This run uses the IHP SG13G2 PDK with a modified .lib file. The gates' delay, capacitance and power values were changed, so the results differ from those of the original IHP SG13G2. The other PDK files (.lef, .gds, wire RC) are unchanged.

### src/rtl/mandel_video_pkg.sv
// Shared video types for the Mandelbrot pixel path: packed RGB sample,
// default raster size and the stream controller states.
package mandel_video_pkg;

    localparam int DEFAULT_H_ACTIVE = 640;
    localparam int DEFAULT_V_ACTIVE = 480;

    typedef struct packed {
        logic [7:0] r;
        logic [7:0] g;
        logic [7:0] b;
    } rgb24_t;

    typedef enum logic [1:0] {
        IDLE,
        RUN,
        DRAIN
    } stream_state_t;

endpackage

### src/rtl/mandel_pixel_stream_fifo.sv
// Small synchronous show-ahead FIFO: the head entry is always presented on
// a registered read port, so a push into an empty FIFO is visible next cycle.
module pixel_fifo #(
    parameter int WIDTH = 24,
    parameter int DEPTH = 4
) (
    input  logic             aclk,
    input  logic             clr,
    input  logic             push,
    input  logic [WIDTH-1:0] wr_data,
    input  logic             pop,
    output logic [WIDTH-1:0] rd_data,
    output logic             full,
    output logic             empty
);

    localparam int AW = $clog2(DEPTH);

    logic [WIDTH-1:0] mem [DEPTH];
    logic [AW-1:0]    wr_ptr;
    logic [AW-1:0]    rd_ptr;
    logic [AW-1:0]    rd_ptr_next;
    logic [AW:0]      count;
    logic             push_ok;
    logic             pop_ok;

    assign full        = (count == (AW+1)'(DEPTH));
    assign empty       = (count == '0);
    assign push_ok     = push && !full;
    assign pop_ok      = pop && !empty;
    assign rd_ptr_next = pop_ok ? rd_ptr + AW'(1) : rd_ptr;

    always_ff @(posedge aclk) begin
        if (push_ok) begin
            mem[wr_ptr] <= wr_data;
        end
    end

    // The read register tracks the entry that will be at the head after this
    // edge; a same-cycle write to that slot is forwarded from wr_data.
    always_ff @(posedge aclk or posedge clr) begin
        if (clr) begin
            wr_ptr  <= '0;
            rd_ptr  <= '0;
            count   <= '0;
            rd_data <= '0;
        end else begin
            if (push_ok) begin
                wr_ptr <= wr_ptr + AW'(1);
            end
            rd_ptr <= rd_ptr_next;
            if (push_ok && !pop_ok) begin
                count <= count + (AW+1)'(1);
            end else if (pop_ok && !push_ok) begin
                count <= count - (AW+1)'(1);
            end
            if (push_ok || pop_ok) begin
                rd_data <= (push_ok && (wr_ptr == rd_ptr_next)) ? wr_data : mem[rd_ptr_next];
            end
        end
    end

endmodule

### src/rtl/mandel_pixel_stream.sv
// Converts handshaked RGB pixels into a raster-ordered AXI4-Stream video
// stream with tuser/tlast framing and a frame-boundary run/stop control.
module mandel_pixel_stream #(
    parameter int H_ACTIVE   = mandel_video_pkg::DEFAULT_H_ACTIVE,
    parameter int V_ACTIVE   = mandel_video_pkg::DEFAULT_V_ACTIVE,
    parameter int FIFO_DEPTH = 4
) (
    input  logic        aclk,
    input  logic        clr,
    input  logic        run,
    input  logic        in_valid,
    output logic        in_ready,
    input  logic [7:0]  r,
    input  logic [7:0]  g,
    input  logic [7:0]  b,
    output logic [23:0] m_axis_tdata,
    output logic        m_axis_tvalid,
    input  logic        m_axis_tready,
    output logic        m_axis_tuser,
    output logic        m_axis_tlast,
    output logic        frame_done,
    output logic        busy
);

    import mandel_video_pkg::*;

    localparam int XW = (H_ACTIVE > 1) ? $clog2(H_ACTIVE) : 1;
    localparam int YW = (V_ACTIVE > 1) ? $clog2(V_ACTIVE) : 1;
    localparam logic [XW-1:0] X_LAST = XW'(H_ACTIVE - 1);
    localparam logic [YW-1:0] Y_LAST = YW'(V_ACTIVE - 1);

    stream_state_t state;
    stream_state_t state_next;

    rgb24_t        in_pix;
    rgb24_t        head_pix;
    logic          push;
    logic          pop;
    logic          full;
    logic          empty;
    logic [XW-1:0] in_x;
    logic [YW-1:0] in_y;
    logic [XW-1:0] out_x;
    logic [YW-1:0] out_y;
    logic          in_last;
    logic          out_line_end;
    logic          out_frame_end;

    assign in_pix   = {r, g, b};
    assign in_ready = (state == RUN) && !full;
    assign push     = in_valid && in_ready;
    assign pop      = !empty && m_axis_tready;

    assign in_last       = (in_x == X_LAST) && (in_y == Y_LAST);
    assign out_line_end  = (out_x == X_LAST);
    assign out_frame_end = out_line_end && (out_y == Y_LAST);

    pixel_fifo #(
        .WIDTH ($bits(rgb24_t)),
        .DEPTH (FIFO_DEPTH)
    ) u_fifo (
        .aclk    (aclk),
        .clr     (clr),
        .push    (push),
        .wr_data (in_pix),
        .pop     (pop),
        .rd_data (head_pix),
        .full    (full),
        .empty   (empty)
    );

    assign m_axis_tdata  = head_pix;
    assign m_axis_tvalid = !empty;
    assign m_axis_tuser  = !empty && (out_x == '0) && (out_y == '0);
    assign m_axis_tlast  = !empty && out_line_end;
    assign busy          = (state != IDLE) || !empty;

    always_ff @(posedge aclk or posedge clr) begin
        if (clr) begin
            state <= IDLE;
        end else begin
            state <= state_next;
        end
    end

    // Stopping is only honoured once a whole frame has been accepted, and the
    // controller idles only after that frame has fully left the FIFO.
    always_comb begin
        state_next = state;
        case (state)
            IDLE:    if (run) state_next = RUN;
            RUN:     if (push && in_last && !run) state_next = DRAIN;
            DRAIN:   if (empty && (out_x == '0) && (out_y == '0)) state_next = IDLE;
            default: state_next = IDLE;
        endcase
    end

    always_ff @(posedge aclk or posedge clr) begin
        if (clr) begin
            in_x       <= '0;
            in_y       <= '0;
            out_x      <= '0;
            out_y      <= '0;
            frame_done <= 1'b0;
        end else begin
            if (push) begin
                if (in_x == X_LAST) begin
                    in_x <= '0;
                    in_y <= (in_y == Y_LAST) ? '0 : in_y + YW'(1);
                end else begin
                    in_x <= in_x + XW'(1);
                end
            end
            if (pop) begin
                if (out_line_end) begin
                    out_x <= '0;
                    out_y <= (out_y == Y_LAST) ? '0 : out_y + YW'(1);
                end else begin
                    out_x <= out_x + XW'(1);
                end
            end
            frame_done <= pop && out_frame_end;
        end
    end

endmodule
### config.mk
export PLATFORM = ihp-sg13g2
export DESIGN_NAME = mandel_pixel_stream
export DESIGN_NICKNAME = d
export VERILOG_FILES = /design/src/rtl/mandel_video_pkg.sv /design/src/rtl/mandel_pixel_stream_fifo.sv /design/src/rtl/mandel_pixel_stream.sv
export SDC_FILE = /design/constraint.sdc
export NUM_CORES = 1
export LEC_CHECK = 0
export BUFFER_PORTS_ARGS = -buffer_cell sg13g2_buf_1
export CAP_MARGIN = 30
export CORE_UTILIZATION = 34
export DETAILED_ROUTE_END_ITERATION = 8
export GPL_TIMING_DRIVEN = 0
export LIB_FILES = /design/modified/sg13g2_stdcell_typ_1p20V_25C.lib
export PLACE_DENSITY_LB_ADDON = 0.08
export SLEW_MARGIN = 25
export SYNTH_ARGS = -nofsm -noshare
export SYNTH_HDL_FRONTEND = slang
export SYNTH_SLANG_ARGS = --single-unit
### constraint.sdc
create_clock -name aclk -period 2.6 [get_ports aclk]
set_input_delay 0 -clock aclk [delete_from_list [all_inputs] [get_ports aclk]]
set_output_delay 0 -clock aclk [all_outputs]
set_load 0.01 [all_outputs]
### ihp-sg13g2_excerpts/config.mk
# Some lines of ihp-sg13g2/config.mk
# A value set with ?= is a default, which the design's own settings replace.
export DONT_USE_CELLS += \
sg13g2_lgcp_1 \
sg13g2_sighold \
sg13g2_slgcp_1 \
sg13g2_dfrbp_2
export MIN_ROUTING_LAYER    ?= Metal2
export MAX_ROUTING_LAYER    ?= Metal5
### ihp-sg13g2_excerpts/tech.lef
# Some lines of ihp-sg13g2/lef/sg13g2_tech.lef
LAYER Metal1
  TYPE ROUTING ;
  DIRECTION HORIZONTAL ;
  PITCH 0.42 ;
  WIDTH 0.16 ;
END Metal1
LAYER Metal2
  TYPE ROUTING ;
  DIRECTION VERTICAL ;
  PITCH 0.48 ;
  WIDTH 0.20 ;
END Metal2
LAYER Metal3
  TYPE ROUTING ;
  DIRECTION HORIZONTAL ;
  PITCH 0.42 ;
  WIDTH 0.20 ;
END Metal3
LAYER Metal4
  TYPE ROUTING ;
  DIRECTION VERTICAL ;
  PITCH 0.48 ;
  WIDTH 0.20 ;
END Metal4
LAYER Metal5
  TYPE ROUTING ;
  DIRECTION HORIZONTAL ;
  PITCH 0.42 ;
  WIDTH 0.20 ;
END Metal5
# Some lines of ihp-sg13g2/lef/sg13g2_stdcell.lef
SITE CoreSite
  CLASS CORE ;
  SIZE 0.48 BY 3.78 ;
END CoreSite
### ihp-sg13g2_excerpts/setRC.tcl
# Some lines of ihp-sg13g2/setRC.tcl
# Resistance in kohm and capacitance in pF, per um of wire. Final timing uses extracted values instead.
set_layer_rc -layer Metal2 -resistance 2.53519E-03 -capacitance 1.69121E-04
set_layer_rc -layer Metal3 -resistance 1.54329E-03 -capacitance 1.82832E-04
set_layer_rc -layer Metal4 -resistance 6.31424E-04 -capacitance 1.66454E-04
set_layer_rc -layer Metal5 -resistance 6.84051E-04 -capacitance 8.57431E-05
set_wire_rc -signal -resistance 2.07259E-03 -capacitance 1.73072E-04
set_wire_rc -clock -resistance 2.48603E-03 -capacitance 1.44812E-04
### ihp-sg13g2_excerpts/modified/cells.lib
/* Modified .lib (not the original IHP SG13G2 values) */
/* Excerpt of the modified library that the flow read. It holds, for a selection of cell families,
   the type with the most total area after synthesis of run 1. It also covers part of the worst
   setup path after synthesis of run 1. Delay tables are given for some arcs of that path, cut to
   the rows and columns near its slews and loads. Where several tables fit an arc's edges, the
   slowest sets its delay; tables that set no delay on this path are left out. The other tables are
   samples, cut to their first index points. Everything else is left out. */
/* /design/modified/sg13g2_stdcell_typ_1p20V_25C.lib (modified) */
library (sg13g2_stdcell_typ_1p20V_25C) {
  delay_model : table_lookup;
  capacitive_load_unit (1,pf);
  leakage_power_unit : "1pW";
  time_unit : "1ns";
  voltage_unit : "1V";
  input_threshold_pct_fall : 50;
  input_threshold_pct_rise : 50;
  nom_voltage : 1.2;
  output_threshold_pct_fall : 50;
  output_threshold_pct_rise : 50;
  slew_lower_threshold_pct_fall : 20;
  slew_lower_threshold_pct_rise : 20;
  slew_upper_threshold_pct_fall : 80;
  slew_upper_threshold_pct_rise : 80;
  power_lut_template (POWER_7x7ds1) {
    variable_1 : input_transition_time;
    variable_2 : total_output_net_capacitance;
  }
  lu_table_template (TIMING_DELAY_7x7ds1) {
    variable_1 : input_net_transition;
    variable_2 : total_output_net_capacitance;
  }
  power_lut_template (passive_POWER_7x1ds1) {
    variable_1 : input_transition_time;
  }
  cell (sg13g2_a22oi_1) {
    area : 10.8486;
    cell_leakage_power : 240.236;
    pin (Y) {
      direction : "output";
      function : "!((A1*A2)+(B1*B2))";
      timing () {
        related_pin : "A1";
        timing_sense : negative_unate;
        timing_type : combinational;
        cell_rise (TIMING_DELAY_7x7ds1) {
          index_1 ("0.0186, 0.0966, 0.174");
          index_2 ("0.001, 0.0234, 0.039");
          values ( \
            "0.0383935, 0.13174, 0.195776", \
            "0.0582399, 0.155388, 0.219688", \
            "0.0700419, 0.175071, 0.239947" \
          );
        }
      }
    }
    pin (A1) {
      direction : "input";
      capacitance : 0.002576;
    }
    pin (A2) {
      direction : "input";
      capacitance : 0.00256942;
    }
    pin (B1) {
      direction : "input";
      capacitance : 0.00252143;
    }
    pin (B2) {
      direction : "input";
      capacitance : 0.00250277;
    }
  }
  cell (sg13g2_and2_1) {
    area : 9.072;
    cell_leakage_power : 229.809;
    pin (X) {
      direction : "output";
      function : "(A*B)";
      timing () {
        related_pin : "B";
        timing_sense : positive_unate;
        timing_type : combinational;
        cell_rise (TIMING_DELAY_7x7ds1) {
          index_1 ("0.0186, 0.0966, 0.174");
          index_2 ("0.001, 0.0234, 0.039");
          values ( \
            "0.0531483, 0.10478, 0.137473", \
            "0.0763365, 0.128561, 0.161295", \
            "0.092145, 0.145267, 0.178045" \
          );
        }
      }
    }
    pin (A) {
      direction : "input";
      capacitance : 0.00205947;
    }
    pin (B) {
      direction : "input";
      capacitance : 0.00205426;
    }
  }
  cell (sg13g2_buf_1) {
    area : 7.2576;
    cell_leakage_power : 134.587;
    pin (X) {
      direction : "output";
      function : "A";
    }
    pin (A) {
      direction : "input";
      capacitance : 0.00226339;
    }
  }
  cell (sg13g2_buf_8) {
    area : 23.5872;
    pin (X) {
      direction : "output";
      function : "A";
      timing () {
        related_pin : "A";
        timing_sense : positive_unate;
        timing_type : combinational;
        cell_rise (TIMING_DELAY_7x7ds1) {
          index_1 ("0.0186, 0.0966");
          index_2 ("0.001, 0.1872");
          values ( \
            "0.0480485, 0.110691", \
            "0.0805635, 0.144218" \
          );
        }
      }
    }
    pin (A) {
      direction : "input";
      capacitance : 0.00856578;
    }
  }
  cell (sg13g2_dfrbpq_1) {
    area : 48.9888;
    cell_leakage_power : 546.252;
    pin (Q) {
      direction : "output";
      function : "IQ";
      timing () {
        related_pin : "CLK";
        timing_sense : non_unate;
        timing_type : rising_edge;
        cell_rise (TIMING_DELAY_7x7ds1) {
          index_1 ("0.0186, 0.0966, 0.174");
          index_2 ("0.001, 0.0234, 0.039");
          values ( \
            "0.117234, 0.166167, 0.198654", \
            "0.145412, 0.194776, 0.227351", \
            "0.164664, 0.213938, 0.246503" \
          );
        }
      }
    }
    pin (CLK) {
      direction : "input";
      capacitance : 0.00229883;
      internal_power () {
        rise_power (passive_POWER_7x1ds1) {
          index_1 ("0.0186, 0.0966");
          values ( \
            "0.0127038, 0.0122596" \
          );
        }
      }
    }
    pin (D) {
      direction : "input";
      capacitance : 0.00117828;
    }
    pin (RESET_B) {
      direction : "input";
      capacitance : 0.00422193;
    }
    ff (IQ,IQN) {
      clear : "RESET_B'";
      clocked_on : "CLK";
      next_state : "D";
    }
  }
  cell (sg13g2_inv_1) {
    area : 5.4432;
    cell_leakage_power : 95.7649;
    pin (Y) {
      direction : "output";
      function : "!(A)";
      timing () {
        related_pin : "A";
        timing_sense : negative_unate;
        timing_type : combinational;
        cell_rise (TIMING_DELAY_7x7ds1) {
          index_1 ("0.0186, 0.0966");
          index_2 ("0.001, 0.0234, 0.039");
          values ( \
            "0.0205647, 0.0848969, 0.128137", \
            "0.0398334, 0.127379, 0.172342" \
          );
        }
      }
    }
    pin (A) {
      direction : "input";
      capacitance : 0.00223661;
    }
  }
  cell (sg13g2_mux2_1) {
    area : 18.144;
    cell_leakage_power : 261.119;
    pin (X) {
      direction : "output";
      function : "(!S*A0)+(S*A1)";
      timing () {
        related_pin : "S";
        timing_sense : negative_unate;
        timing_type : combinational;
        when : "(A0 * !A1)";
        cell_fall (TIMING_DELAY_7x7ds1) {
          index_1 ("0.0186, 0.0966, 0.174");
          index_2 ("0.001, 0.0234, 0.039");
          values ( \
            "0.099797, 0.147372, 0.173384", \
            "0.123834, 0.171358, 0.197457", \
            "0.139152, 0.18659, 0.212797" \
          );
        }
      }
      internal_power () {
        related_pin : "S";
        rise_power (POWER_7x7ds1) {
          index_1 ("0.0186, 0.0966");
          index_2 ("0.001, 0.0234");
          values ( \
            "0.0106198, 0.0110651", \
            "0.010513, 0.0109357" \
          );
        }
      }
    }
    pin (A0) {
      direction : "input";
      capacitance : 0.00216883;
    }
    pin (A1) {
      direction : "input";
      capacitance : 0.00225;
    }
    pin (S) {
      direction : "input";
      capacitance : 0.00393924;
    }
  }
  cell (sg13g2_nand2_1) {
    area : 7.2576;
    cell_leakage_power : 95.8698;
    pin (Y) {
      direction : "output";
      function : "!(A*B)";
    }
    pin (A) {
      direction : "input";
      capacitance : 0.00230874;
    }
    pin (B) {
      direction : "input";
      capacitance : 0.0023825;
    }
  }
  cell (sg13g2_nand4_1) {
    area : 10.8864;
    pin (Y) {
      direction : "output";
      function : "!(A*B*C*D)";
      timing () {
        related_pin : "C";
        timing_sense : negative_unate;
        timing_type : combinational;
        cell_fall (TIMING_DELAY_7x7ds1) {
          index_1 ("0.0186, 0.0966, 0.174");
          index_2 ("0.001, 0.0234");
          values ( \
            "0.0902763, 0.29311", \
            "0.119518, 0.327296", \
            "0.13995, 0.357014" \
          );
        }
      }
    }
    pin (A) {
      direction : "input";
      capacitance : 0.00229682;
    }
    pin (B) {
      direction : "input";
      capacitance : 0.00240827;
    }
    pin (C) {
      direction : "input";
      capacitance : 0.00242326;
    }
    pin (D) {
      direction : "input";
      capacitance : 0.00239947;
    }
  }
  cell (sg13g2_nor2_1) {
    area : 7.2576;
    pin (Y) {
      direction : "output";
      function : "!(A+B)";
      timing () {
        related_pin : "B";
        timing_sense : negative_unate;
        timing_type : combinational;
        cell_rise (TIMING_DELAY_7x7ds1) {
          index_1 ("0.0966, 0.174, 0.3294, 0.6408");
          index_2 ("0.001, 0.0234");
          values ( \
            "0.0507369, 0.176774", \
            "0.0614866, 0.205711", \
            "0.0761568, 0.256533", \
            "0.0959071, 0.332913" \
          );
        }
      }
    }
    pin (A) {
      direction : "input";
      capacitance : 0.00203726;
    }
    pin (B) {
      direction : "input";
      capacitance : 0.00195577;
    }
  }
  cell (sg13g2_nor3_1) {
    area : 9.072;
    cell_leakage_power : 129.314;
    pin (Y) {
      direction : "output";
      function : "!(A+B+C)";
      internal_power () {
        related_pin : "C";
        rise_power (POWER_7x7ds1) {
          index_1 ("0.0186, 0.0966");
          index_2 ("0.001, 0.0234, 0.039");
          values ( \
            "0.00620937, 0.0068924, 0.00687895", \
            "0.00592719, 0.00644395, 0.00647548" \
          );
        }
      }
    }
    pin (A) {
      direction : "input";
      capacitance : 0.00201736;
    }
    pin (B) {
      direction : "input";
      capacitance : 0.00202491;
    }
    pin (C) {
      direction : "input";
      capacitance : 0.00194217;
    }
  }
  cell (sg13g2_o21ai_1) {
    area : 9.072;
    cell_leakage_power : 235.55;
    pin (Y) {
      direction : "output";
      function : "!((A1+A2)*B1)";
      timing () {
        related_pin : "A1";
        timing_sense : negative_unate;
        timing_type : combinational;
        cell_rise (TIMING_DELAY_7x7ds1) {
          index_1 ("0.0186, 0.0966");
          index_2 ("0.001, 0.0234, 0.039");
          values ( \
            "0.0588205, 0.196792, 0.291266", \
            "0.0839065, 0.225308, 0.320031" \
          );
        }
      }
    }
    pin (A1) {
      direction : "input";
      capacitance : 0.00310183;
    }
    pin (A2) {
      direction : "input";
      capacitance : 0.00307335;
    }
    pin (B1) {
      direction : "input";
      capacitance : 0.00295286;
    }
  }
  cell (sg13g2_or2_1) {
    area : 9.072;
    cell_leakage_power : 128.682;
    pin (X) {
      direction : "output";
      function : "(A+B)";
      timing () {
        related_pin : "A";
        timing_sense : positive_unate;
        timing_type : combinational;
        cell_rise (TIMING_DELAY_7x7ds1) {
          index_1 ("0.0186, 0.0966");
          index_2 ("0.001, 0.0234");
          values ( \
            "0.0518574, 0.112554", \
            "0.086048, 0.147226" \
          );
        }
      }
    }
    pin (A) {
      direction : "input";
      capacitance : 0.0017775;
    }
    pin (B) {
      direction : "input";
      capacitance : 0.00165393;
    }
  }
  cell (sg13g2_tiehi) {
    area : 7.2576;
    cell_leakage_power : 76.0666;
    pin (L_HI) {
      direction : "output";
      function : "1";
    }
  }
  cell (sg13g2_xnor2_1) {
    area : 14.5152;
    cell_leakage_power : 354.476;
    pin (Y) {
      direction : "output";
      function : "!(A^B)";
      timing () {
        related_pin : "A";
        timing_sense : non_unate;
        timing_type : combinational;
        cell_rise (TIMING_DELAY_7x7ds1) {
          index_1 ("0.0186, 0.0966, 0.174");
          index_2 ("0.001, 0.0234, 0.039");
          values ( \
            "0.0527642, 0.180823, 0.268057", \
            "0.0794797, 0.212026, 0.299613", \
            "0.0960758, 0.238976, 0.32732" \
          );
        }
      }
    }
    pin (A) {
      direction : "input";
      capacitance : 0.00477852;
    }
    pin (B) {
      direction : "input";
      capacitance : 0.00432506;
    }
  }
}
(results with the modified .lib)
* Word-level counts from Yosys, hierarchy flattened
Memory sizes are Yosys's and may differ from the RTL's. A register that Yosys moved wholly into a read port is not among the register bits.
Index checks and enable logic that the tools add are counted.
** Cells by class
- Add/sub/neg operators :: 8
- Equal/unequal tests :: 10
- Reductions and logical operators :: 33
- Multiplexer cells :: 13
** Operators with widths (number)
- 10-bit by 1-bit adder with 10-bit output (second input constant) :: 2
- 10-bit == test (second input constant) :: 2
- 10-bit two-way mux :: 2
- 9-bit by 1-bit adder with 9-bit output (second input constant) :: 2
- 9-bit == test (second input constant) :: 2
- 9-bit two-way mux :: 2
- 1-bit logical AND :: 17
- 10-bit zero test :: 1
- 9-bit zero test :: 1
- 2-bit two-way mux :: 4
- 3-bit two-way mux :: 2
- 2-bit one-hot mux with 3 select lines :: 1
- 1-bit zero test :: 5
- 2-bit by 1-bit adder with 2-bit output (second input constant) :: 2
- 2-bit != test (second input constant) :: 2
- 2-bit AND reduction :: 2
- 2-bit nonzero test :: 2
- 3-bit by 1-bit adder with 3-bit output (second input constant) :: 1
- 3-bit == test (second input constant) :: 1
- 3-bit zero test :: 1
- 3-bit AND reduction :: 1
- 3-bit by 1-bit subtractor with 3-bit output (second input constant) :: 1
- 2-bit by 1-bit == test with 1-bit output (second input constant) :: 1
- 2-bit == test (second input constant) :: 1
- other kinds (4) :: 6
** Storage, ports and cells
- Word-level logic and storage cells :: 74
- Output and inout bits :: 30
- Memories kept :: 1
- Register bits :: 48
- Input bits :: 29
- RAM bits :: 96
** Memories
- u_fifo.mem :: words 4, bits a word 24, read ports 1, clocked after memory_dff 1, wr ports 1, RTL line mandel_pixel_stream_fifo.sv:19 : logic [WIDTH-1:0] mem [DEPTH];

* Depth between registers and ports, before layout
Gate-level depths: netlist of run 1.
- Word-level depth :: 9
- Depth in mapped cells :: 11
- Mapped depth without buffers :: 7

* Hierarchy
From an unflattened synthesis of run 1, not the netlist that was laid out.
** Unflattened totals
- Cell total of the unflattened synthesis :: 700
- Area total of the unflattened synthesis :: 15948.5 µm²
** By module, submodules not included
- pixel_fifo :: seq. area each 6221.6 µm², cells an instance 504, instances 1, area an instance 12345.1 µm²
- mandel_pixel_stream :: seq. area each 2008.5 µm², cells an instance 196, instances 1, area an instance 3603.4 µm²

* Worst setup path before layout of run 1
No wires, ideal clock.
- Kind :: flip-flop to flip-flop
- Start point :: register in_x[4]
- End point :: register in_y[8]
- Setup slack :: 1.575 ns
- Arrival :: 0.936 ns
- Clock period less this slack :: 1.025 ns
- Stages on the path, launching flop included :: 8
- Data required time :: 2.511 ns
- Library setup time :: 0.089 ns
- Path buffers :: 1
- Cell sequence :: dfrbpq_1 nand4_1 nor4_2 and2_1 buf_8 nand4_1 nor2_1 mux2_1
** On the way
- Longest elaborated chain between the ends :: 2
** Ends and longest elaborated chain
- from (decl) :: RTL line mandel_pixel_stream.sv:41 : logic [XW-1:0] in_x;
- from (signal assigned) :: RTL line mandel_pixel_stream.sv:111 : in_x <= in_x + XW'(1);
- 10-bit == test :: RTL line mandel_pixel_stream.sv:107 : if (in_x == X_LAST) begin
- 2-bit AND reduction (no source line)
- to (signal assigned) :: RTL line mandel_pixel_stream.sv:109 : in_y <= (in_y == Y_LAST) ? '0 : in_y + YW'(1);
- to (decl) :: RTL line mandel_pixel_stream.sv:42 : logic [YW-1:0] in_y;
Every way passes these cells.
A chain may end at the register's enable or synchronous reset.

* Worst setup path after layout of run 1
- Start point :: register u_fifo.count[0]
- End point :: register u_fifo.rd_data[12] (read register of u_fifo.mem)
** On the way
- Longest elaborated chain between the ends :: 6
- Elaborated cells between the ends (all ways) :: 11
- Those cells by class :: eq/ne (1); mux (1); reduce/logical (9)
** Ends and longest elaborated chain
- from (decl) :: RTL line mandel_pixel_stream_fifo.sv:23 : logic [AW:0] count;
- from (signal assigned) :: RTL line mandel_pixel_stream_fifo.sv:53 : count <= count + (AW+1)'(1);
- from (signal assigned) :: RTL line mandel_pixel_stream_fifo.sv:55 : count <= count - (AW+1)'(1);
- 3-bit == test :: RTL line mandel_pixel_stream_fifo.sv:27 : assign full = (count == (AW+1)'(DEPTH));
- 1-bit zero test :: RTL line mandel_pixel_stream_fifo.sv:29, mandel_pixel_stream.sv:50
- 1-bit logical AND :: RTL line mandel_pixel_stream.sv:50 : assign in_ready = (state == RUN) && !full;
- 1-bit logical AND :: RTL line mandel_pixel_stream.sv:51 : assign push = in_valid && in_ready;
- 1-bit logical AND :: RTL line mandel_pixel_stream_fifo.sv:29 : assign push_ok = push && !full;
- 1-bit logical OR :: RTL line mandel_pixel_stream_fifo.sv:57 : if (push_ok || pop_ok) begin
- to (decl) :: RTL line mandel_pixel_stream_fifo.sv:12 : output logic [WIDTH-1:0] rd_data,
Parallel ways exist; a longest one is shown, timed or not.

* The excerpt's cells in the synthesized netlist of run 1
** Instances and area
- dfrbpq_1 :: number 168, area 8230.1 µm²
- mux2_1 :: number 104, area 1887.0 µm²
- nor3_1 :: number 193, area 1750.9 µm²
- xnor2_1 :: number 29, area 420.9 µm²
- nand2_1 :: number 48, area 348.4 µm²
- o21ai_1 :: number 38, area 344.7 µm²
- buf_1 :: number 45, area 326.6 µm²
- a22oi_1 :: number 27, area 292.9 µm²
- nor2_1 :: number 21, area 152.4 µm²
- nand4_1 :: number 10, area 108.9 µm²
- buf_8 :: number 4, area 94.3 µm²
- inv_1 :: number 13, area 70.8 µm²
- and2_1 :: number 5, area 45.4 µm²
- or2_1 :: number 5, area 45.4 µm²
- tiehi :: number 1, area 7.3 µm²
- types not in the excerpt (18) :: number 140, area 1553.1 µm²
- all cells :: number 851, area 15679.0 µm²

* Cell delays on the worst setup path before layout of run 1
No wires, ideal clock.
** Launch
- Kind :: flip-flop to flip-flop
- Clock arrival at the launching flip-flop :: 0.0000 ns
** Arc by arc
- dfrbpq_1 :: pins CLK to Q, edges rise to rise, slew at the input 0.0000 ns, fanout 4, load 0.0122 pF, cell delay 0.1349 ns
- nand4_1 :: pins C to Y, edges rise to fall, slew at the input 0.0450 ns, fanout 2, load 0.0057 pF, cell delay 0.1430 ns
- nor4_2 :: pins C to Y, edges fall to rise, slew at the input 0.1181 ns, fanout 2, load 0.0046 pF, cell delay 0.1230 ns
- and2_1 :: pins B to X, edges rise to rise, slew at the input 0.0950 ns, fanout 1, load 0.0087 pF, cell delay 0.0938 ns
- buf_8 :: pins A to X, edges rise to rise, slew at the input 0.0374 ns, fanout 4, load 0.0100 pF, cell delay 0.0589 ns
- nand4_1 :: pins C to Y, edges rise to fall, slew at the input 0.0168 ns, fanout 4, load 0.0115 pF, cell delay 0.1848 ns
- nor2_1 :: pins B to Y, edges fall to rise, slew at the input 0.1850 ns, fanout 1, load 0.0040 pF, cell delay 0.0820 ns
- mux2_1 :: pins S to X, edges rise to fall, slew at the input 0.0695 ns, fanout 1, load 0.0012 pF, cell delay 0.1159 ns
** End of the path
- Arrival :: 0.9363 ns
- Data required time :: 2.5112 ns
- Setup slack :: 1.5749 ns

(results with the modified .lib)
==> results of run 1 <==
-- area by class of cell --
| cell class | instances | area, um^2 |
|---|---|---|
| fill | 2741 | 26000 |
| sequential | 168 | 8230 |
| multi-input combinational | 589 | 6640 |
| clock buffer | 57 | 1560 |
| timing repair buffer | 155 | 1360 |
| buffer | 79 | 720 |
| tie | 96 | 697 |
| inverter | 14 | 81.6 |
-- worst max-delay path, cell delays in order (launching register included) --
cell and delay, ns:
dfrbpq_1 0.12, buf_4 0.07, nor3_2 0.18, inv_4 0.08, nand2_1 0.08, buf_8 0.07
buf_8 0.05, buf_1 0.17, buf_4 0.14, buf_1 0.16, nor3_1 0.07, nor4_1 0.18
nand2_1 0.12, o21ai_1 0.10
-- synth_stat cells, types with 5 or more instances --
master    count
nand2_1      48
buf_1        45
mux2_1      104
xor2_1        5
nor2b_1       5
nor3_1      193
nand4_1      10
buf_4         5
and2_1        5
nor2_1       21
nand2b_1      9
dfrbpq_1    168
nor4_1       52
o21ai_1      38
a22oi_1      27
buf_2        25
nand3_1       8
a21oi_1      10
inv_1        13
or2_1         5
xnor2_1      29
-- per-layer routing --
| layer | part of all wire [%] | vias to the layer above | global-route usage [%] |
|---|---|---|---|
| Metal2 | 51 | 3376 | 18.8 |
| Metal4 | 2.3 | 0 | 0.0836 |
| Metal1 | - | 3732 | - |
| Metal5 | 0 | - | 0 |
| Metal3 | 47 | 121 | 13.1 |
-- cell families (layout without fill, tap and decap cells) --
logic type	Yosys count	after routing	synth area share, %
other	1	96	0.0463
xor gates and xnor gates	34	34	3.15
and+or+nand+nor	369	369	21.8
AOI/OAI and AO/OA	81	81	5.15
DFF	168	168	52.5
muxes	105	105	12.3
buffers and inverters	93	305	5.11
-- worst max path at each step --
stage | endpoint | slack, ns | cells past startpoint
6_report | u_fifo.rd_data[12]$_DFFE_PP0P_ | 0.89 | 13
5_1_grt | u_fifo.rd_data[12]$_DFFE_PP0P_ | 0.72 | 13
4_1_cts | u_fifo.rd_data[12]$_DFFE_PP0P_ | 0.88 | 13
3_5_place_dp | u_fifo.rd_data[12]$_DFFE_PP0P_ | 0.90 | 13
3_3_place_gp | u_fifo.rd_data[10]$_DFFE_PP0P_ | 0.65 | 2
2_1_floorplan | frame_done$_DFF_PP0_ | 1.44 | 1
-- cell usage in the layout (no fill, tap or decap), types with 27 or more instances in the layout --
cell type  count
nor3_1       193
buf_1        182
dfrbpq_1     168
mux2_1       104
tiehi         96
nor4_1        52
nand2_1       48
o21ai_1       38
buf_8         37
xnor2_1       29
a22oi_1       27
-- flip-flops by register name, summed over array words and instances, names as in the netlist --
| signal | flops |
|---|---|
| state | 2 |
| u_fifo.count | 3 |
| u_fifo.wr_ptr | 2 |
| in_x | 10 |
| u_fifo.rd_ptr | 2 |
| in_y | 9 |
| u_fifo.mem | 96 |
| frame_done | 1 |
| u_fifo.rd_data | 24 |
| out_x | 10 |
| out_y | 9 |
-- stage by stage --
step / power [W] / area [um^2] / setup slack, ns / hold WS (ns)
3_5_place_dp: 0.00991 / 17300 / 0.898 / 0.160
3_3_place_gp: 0.00967 / 16800 / 0.652 / 0.159
2_1_floorplan: 0.00867 / 16400 / 1.44 / 0.0863
5_1_grt: 0.0136 / 19300 / 0.715 / 0.0348
4_1_cts: 0.0130 / 19300 / 0.876 / 0.0108
6_report: 0.0129 / 19300 / 0.892 / 0.0226
-- report_power, final --
part,internal (W),total [W],switching [W]
Sequential,0.00580,0.00621,0.000409
Combinational,0.00209,0.00371,0.00162
Clock,0.00221,0.00303,0.000821
==> flow_metrics.env, run 1 <==
export IMPL_outcome="finished with violations"
export IMPL_failed_checks="max-fanout violations"
export IMPL_die_area_um2=62400
export IMPL_initial_core_util_pct=34.6
export IMPL_ys_flop_type="dfrbpq_1"
export IMPL_synth_top_cell_area_share_pct=52.5
export IMPL_gp_congestion=0.480
export IMPL_slew_headroom_pct=89.5
export IMPL_grt_pass1_wl_mm=55.0
export IMPL_rsz0062_at_grt="no"
export IMPL_cts_sinks=168
export IMPL_clk_pin_slew_ns=0.02
export IMPL_tightest_slew_ns=0.264
export IMPL_antenna_cells=0
export IMPL_nWellTaps=0
export IMPL_row_count=56
export IMPL_skew_ns=0.0168
export IMPL_crit_fanout=8
export IMPL_yosysSeqAreaShare_pct=52.5
export IMPL_wl_metal3_mm=16.8
export IMPL_setup_violations=0
export IMPL_grt_pass1_vias=7548
export IMPL_drv_fanout=1
export IMPL_wl_metal2_mm=18.5
export IMPL_wire_per_inst_um=31.2
export IMPL_vias=7229
export IMPL_drtIter0Drc=331
export IMPL_powerDensity_nw_per_um2=671
export IMPL_layout_nets=1181
export IMPL_rrSetupSlack_ns=0.89
export IMPL_cts_root_buf="buf_8"
export IMPL_netlist_top_cells_area="dfrbpq_1 52%, mux2_1 12%, nor3_1 11%, nor4_1 3.6%, xnor2_1 2.7%"
export IMPL_peakVddDrop_mv=8.08
export IMPL_worstPathArrival_ns=1.92
export IMPL_layout_drive_gt1_share_pct=7.77
export IMPL_synth_cell_type_count=33
export IMPL_tns_ns=0
export IMPL_start_kind="register"
export IMPL_ctsResizeCount=0
export IMPL_grt_overflow_total=0
export IMPL_detail_route_antenna_nets=0
export IMPL_period_share_pct=65.7
export IMPL_final_util_pct=42.6
export IMPL_die_w_um=250
export IMPL_drc=0
export IMPL_placed_cells_incl_taps=1075
export IMPL_antenna_found_initial=0
export IMPL_clkLatencyLatePin_ns=0.32
export IMPL_worstHoldEndpoint="u_fifo.count[2]$_DFFE_PP0P_"
export IMPL_required_ns=2.81
export IMPL_finalNonFillerCells=1158
export IMPL_cts_tree="done"
export IMPL_postCtsSetupRepairBufs=0
export IMPL_dieHeight_um=250
export IMPL_whs_path_depth=6
export IMPL_crit_path_end_kind="register"
export IMPL_ys_ff_latch=168
export IMPL_yosysTopAreaCell="dfrbpq_1"
export IMPL_cts_buffers=49
export IMPL_vias_per_cell=6.24
export IMPL_reg2reg_to="u_fifo.rd_data[12]$_DFFE_PP0P_"
export IMPL_reg2regPathDepth=13
export IMPL_slew_violations=0
export IMPL_pin_count=59
export IMPL_critical_path_class="register to register"
export IMPL_netlist_area_um2=15700
export IMPL_clockBufferDepth=3
export IMPL_drt_total_wl_mm=36.2
export IMPL_area_growth_pct=23.0
export IMPL_hp_class="input port to register"
export IMPL_hpwl_mm=27.5
export IMPL_wl_metal4_um=827
export IMPL_finalHoldViolCount=0
export IMPL_max_freq_mhz=586
export IMPL_critPathLaunch="u_fifo.count[0]$_DFFE_PP0P_"
export IMPL_htreeDepth=5
export IMPL_post_route_min_period_ns=1.71
export IMPL_yosys_warnings=1
export IMPL_worstHoldStart="in_valid"
export IMPL_drt_first_pass_iters=4
export IMPL_avgSynthCellArea_um2=18.4
export IMPL_cts_hold_buf=26
export IMPL_core_um2=45300
export IMPL_r2r_start="u_fifo.count[0]$_DFFE_PP0P_"
export IMPL_grt_max_degree=17
export IMPL_grt_usage_pct=7.84
export IMPL_synthCells=851
export IMPL_drv_cap=0
export IMPL_port_buffer_count=57
export IMPL_p_leak_nw=2260
Note: power is estimated with default switching activity, not from simulation.
==> run 2: changes to the inputs <==
==> constraint.sdc (replaced) <==
create_clock -name aclk -period 1.55 [get_ports aclk]
set_input_delay 0 -clock aclk [delete_from_list [all_inputs] [get_ports aclk]]
set_output_delay 0 -clock aclk [all_outputs]
set_load 0.01 [all_outputs]
(results with the modified .lib)
==> run 2 against run 1 <==
Net effect: the flow still finishes with violations (max-fanout violations); sequential power is 67% higher; core utilization is 0.51 points higher; maximum frequency is 22% higher; critical endpoint is now u_fifo.rd_data[16]$_DFFE_PP0P_.
==> flow_metrics.env, run 2 (same netlist as run 1, synthesis figures left out) <==
export IMPL_hp_class="input port to register"
export IMPL_regMostFlops="u_fifo.mem"
export IMPL_drv_cap=0
export IMPL_layout_commonest_cell="nor3_1"
export IMPL_cts_tree="done"
export IMPL_port_buffer_count=57
export IMPL_finalNonFillerCells=1162
export IMPL_initial_core_util_pct=34.6
export IMPL_failed_checks="max-fanout violations"
export IMPL_drt_total_wl_mm=36.4
export IMPL_clockBufferDepth=3
export IMPL_grt_usage_pct=7.87
export IMPL_grt_max_degree=17
export IMPL_layout_nets=1185
export IMPL_die_w_um=250
export IMPL_setup_ws_ns=0.151
export IMPL_hpwl_mm=27.5
export IMPL_grt_pass1_vias=7565
export IMPL_cts_buffers=49
export IMPL_crit_path_end_kind="register"
export IMPL_htreeDepth=5
export IMPL_placed_cells_incl_taps=1075
export IMPL_row_count=56
export IMPL_p_leak_nw=2240
export IMPL_antenna_found_initial=0
export IMPL_pre_cts_ws_ns=-0.152
export IMPL_pin_count=59
export IMPL_outcome="finished with violations"
export IMPL_layout_common_cells="193 x nor3_1, 168 x dfrbpq_1, 130 x buf_1"
export IMPL_drc=0
export IMPL_required_ns=1.76
export IMPL_slew_violations=0
export IMPL_critical_path_class="register to register"
export IMPL_layout_drive_gt1_share_pct=13.3
export IMPL_grt_overflow_total=0
export IMPL_vias_per_cell=6.24
export IMPL_cts_sinks=168
export IMPL_cts_root_buf="buf_8"
export IMPL_dpl_cell_area_um2=17300
export IMPL_crit_fanout=8
export IMPL_die_area_um2=62400
export IMPL_dieHeight_um=250
export IMPL_detail_route_antenna_nets=0
export IMPL_worstPathArrival_ns=1.61
export IMPL_clkLatencyLatePin_ns=0.32
export IMPL_drv_fanout=1
export IMPL_peakVddDrop_mv=14.6
export IMPL_largest_reg_flops=96
export IMPL_gp_congestion=0.480
export IMPL_area_growth_pct=24.5
export IMPL_clk_pin_slew_ns=0.02
export IMPL_vias=7249
export IMPL_tightest_slew_ns=0.261
export IMPL_drt_first_pass_iters=5
export IMPL_design_area_um2=19500
export IMPL_core_um2=45300
export IMPL_reg_top3="u_fifo.mem x96, u_fifo.rd_data x24"
export IMPL_wire_per_inst_um=31.3
export IMPL_post_route_min_period_ns=1.40
export IMPL_powerDensity_nw_per_um2=1130
export IMPL_drtIter0Drc=379
export IMPL_setup_violations=0
export IMPL_antenna_cells=0
export IMPL_rsz0062_at_grt="no"
export IMPL_grt_pass1_wl_mm=55.2
export IMPL_nWellTaps=0
export IMPL_start_kind="register"
export IMPL_skew_ns=0.0173
export IMPL_slew_headroom_pct=89.6
export IMPL_max_freq_mhz=715
export IMPL_period_share_pct=90.2
export IMPL_finalHoldViolCount=0
[run 2: cell types whose count changed in the layout (fill, tap and decap cells not counted), sizes merged]
cell and delta:
buf +4
[run 2: layer usage]
metal	GRT usage (%)	routed length [um]	part of all wire (%)
Metal2	18.8	18600	51
Metal3	13.1	16800	46
Metal4	0.0836	946	2.6
Metal5	0	12	0.033
[run 2: cell type report]
class / instances / area (um^2)
sequential: 168 / 8230
tie: 96 / 697
inverter: 14 / 81.6
clock buffer: 57 / 1560
buffer: 79 / 728
fill: 2731 / 25800
multi-input combinational: 589 / 6710
timing repair buffer: 159 / 1510
[run 2: power breakdown]
part / internal (W) / switching, W
combinational: 0.00374 / 0.00276
clock: 0.00370 / 0.00137
sequential: 0.00973 / 0.000684
total: 0.0172 / 0.00481
[run 2: final timing paths]
kind / start / depth (start not counted) / slack (ns) / end
setup reg to reg: u_fifo.count[0]$_DFFE_PP0P_ / 14 / 0.15 / u_fifo.rd_data[16]$_DFFE_PP0P_
setup / recovery: u_fifo.count[0]$_DFFE_PP0P_ / 14 / 0.15 / u_fifo.rd_data[16]$_DFFE_PP0P_
max in group asynchronous: clr / 6 / 0.97 / in_x[1]$_DFFE_PP0P_
hold / removal: in_valid / 7 / 0.03 / u_fifo.count[2]$_DFFE_PP0P_
min in group asynchronous: clr / 4 / 0.23 / u_fifo.rd_data[4]$_DFFE_PP0P_
hold reg to reg: state[1]$_DFFE_PP0P_ / 1 / 0.21 / state[0]$_DFFE_PP0P_
[run 2: what timing repair did]
action / 4_1_cts / 5_1_grt
gates resized for setup: 5 / 63
hold endpoints to repair: 125 / 0
endpoints found under the setup margin: 31 / 88
pin swaps: 1 / 4
hold buffers: 26 / 0
setup buffers: 1 / 3
[run 2: through the flow]
stage               total power [W]  util, %  hold WS [ns]  setup TNS [ns]
finish                       0.0220     43.1        0.0312               0
floorplan                    0.0146        -        0.0863               0
detailed placement           0.0166     38.2         0.160           -1.23
global route                 0.0231     43.1      0.000806               0
CTS                          0.0219     42.6        0.0108               0
global placement             0.0162     37.0         0.159          -25.42
[run 2: critical path: stages (launching register included)]
cell and delay, ns:
dfrbpq_1 0.12, buf_4 0.07, nor3_2 0.13, buf_1 0.08, buf_2 0.08, nor2_1 0.03
buf_2 0.07, buf_4 0.07, buf_2 0.12, nor2_1 0.07, buf_2 0.11, buf_1 0.12
buf_4 0.13, a22oi_1 0.05, o21ai_1 0.04
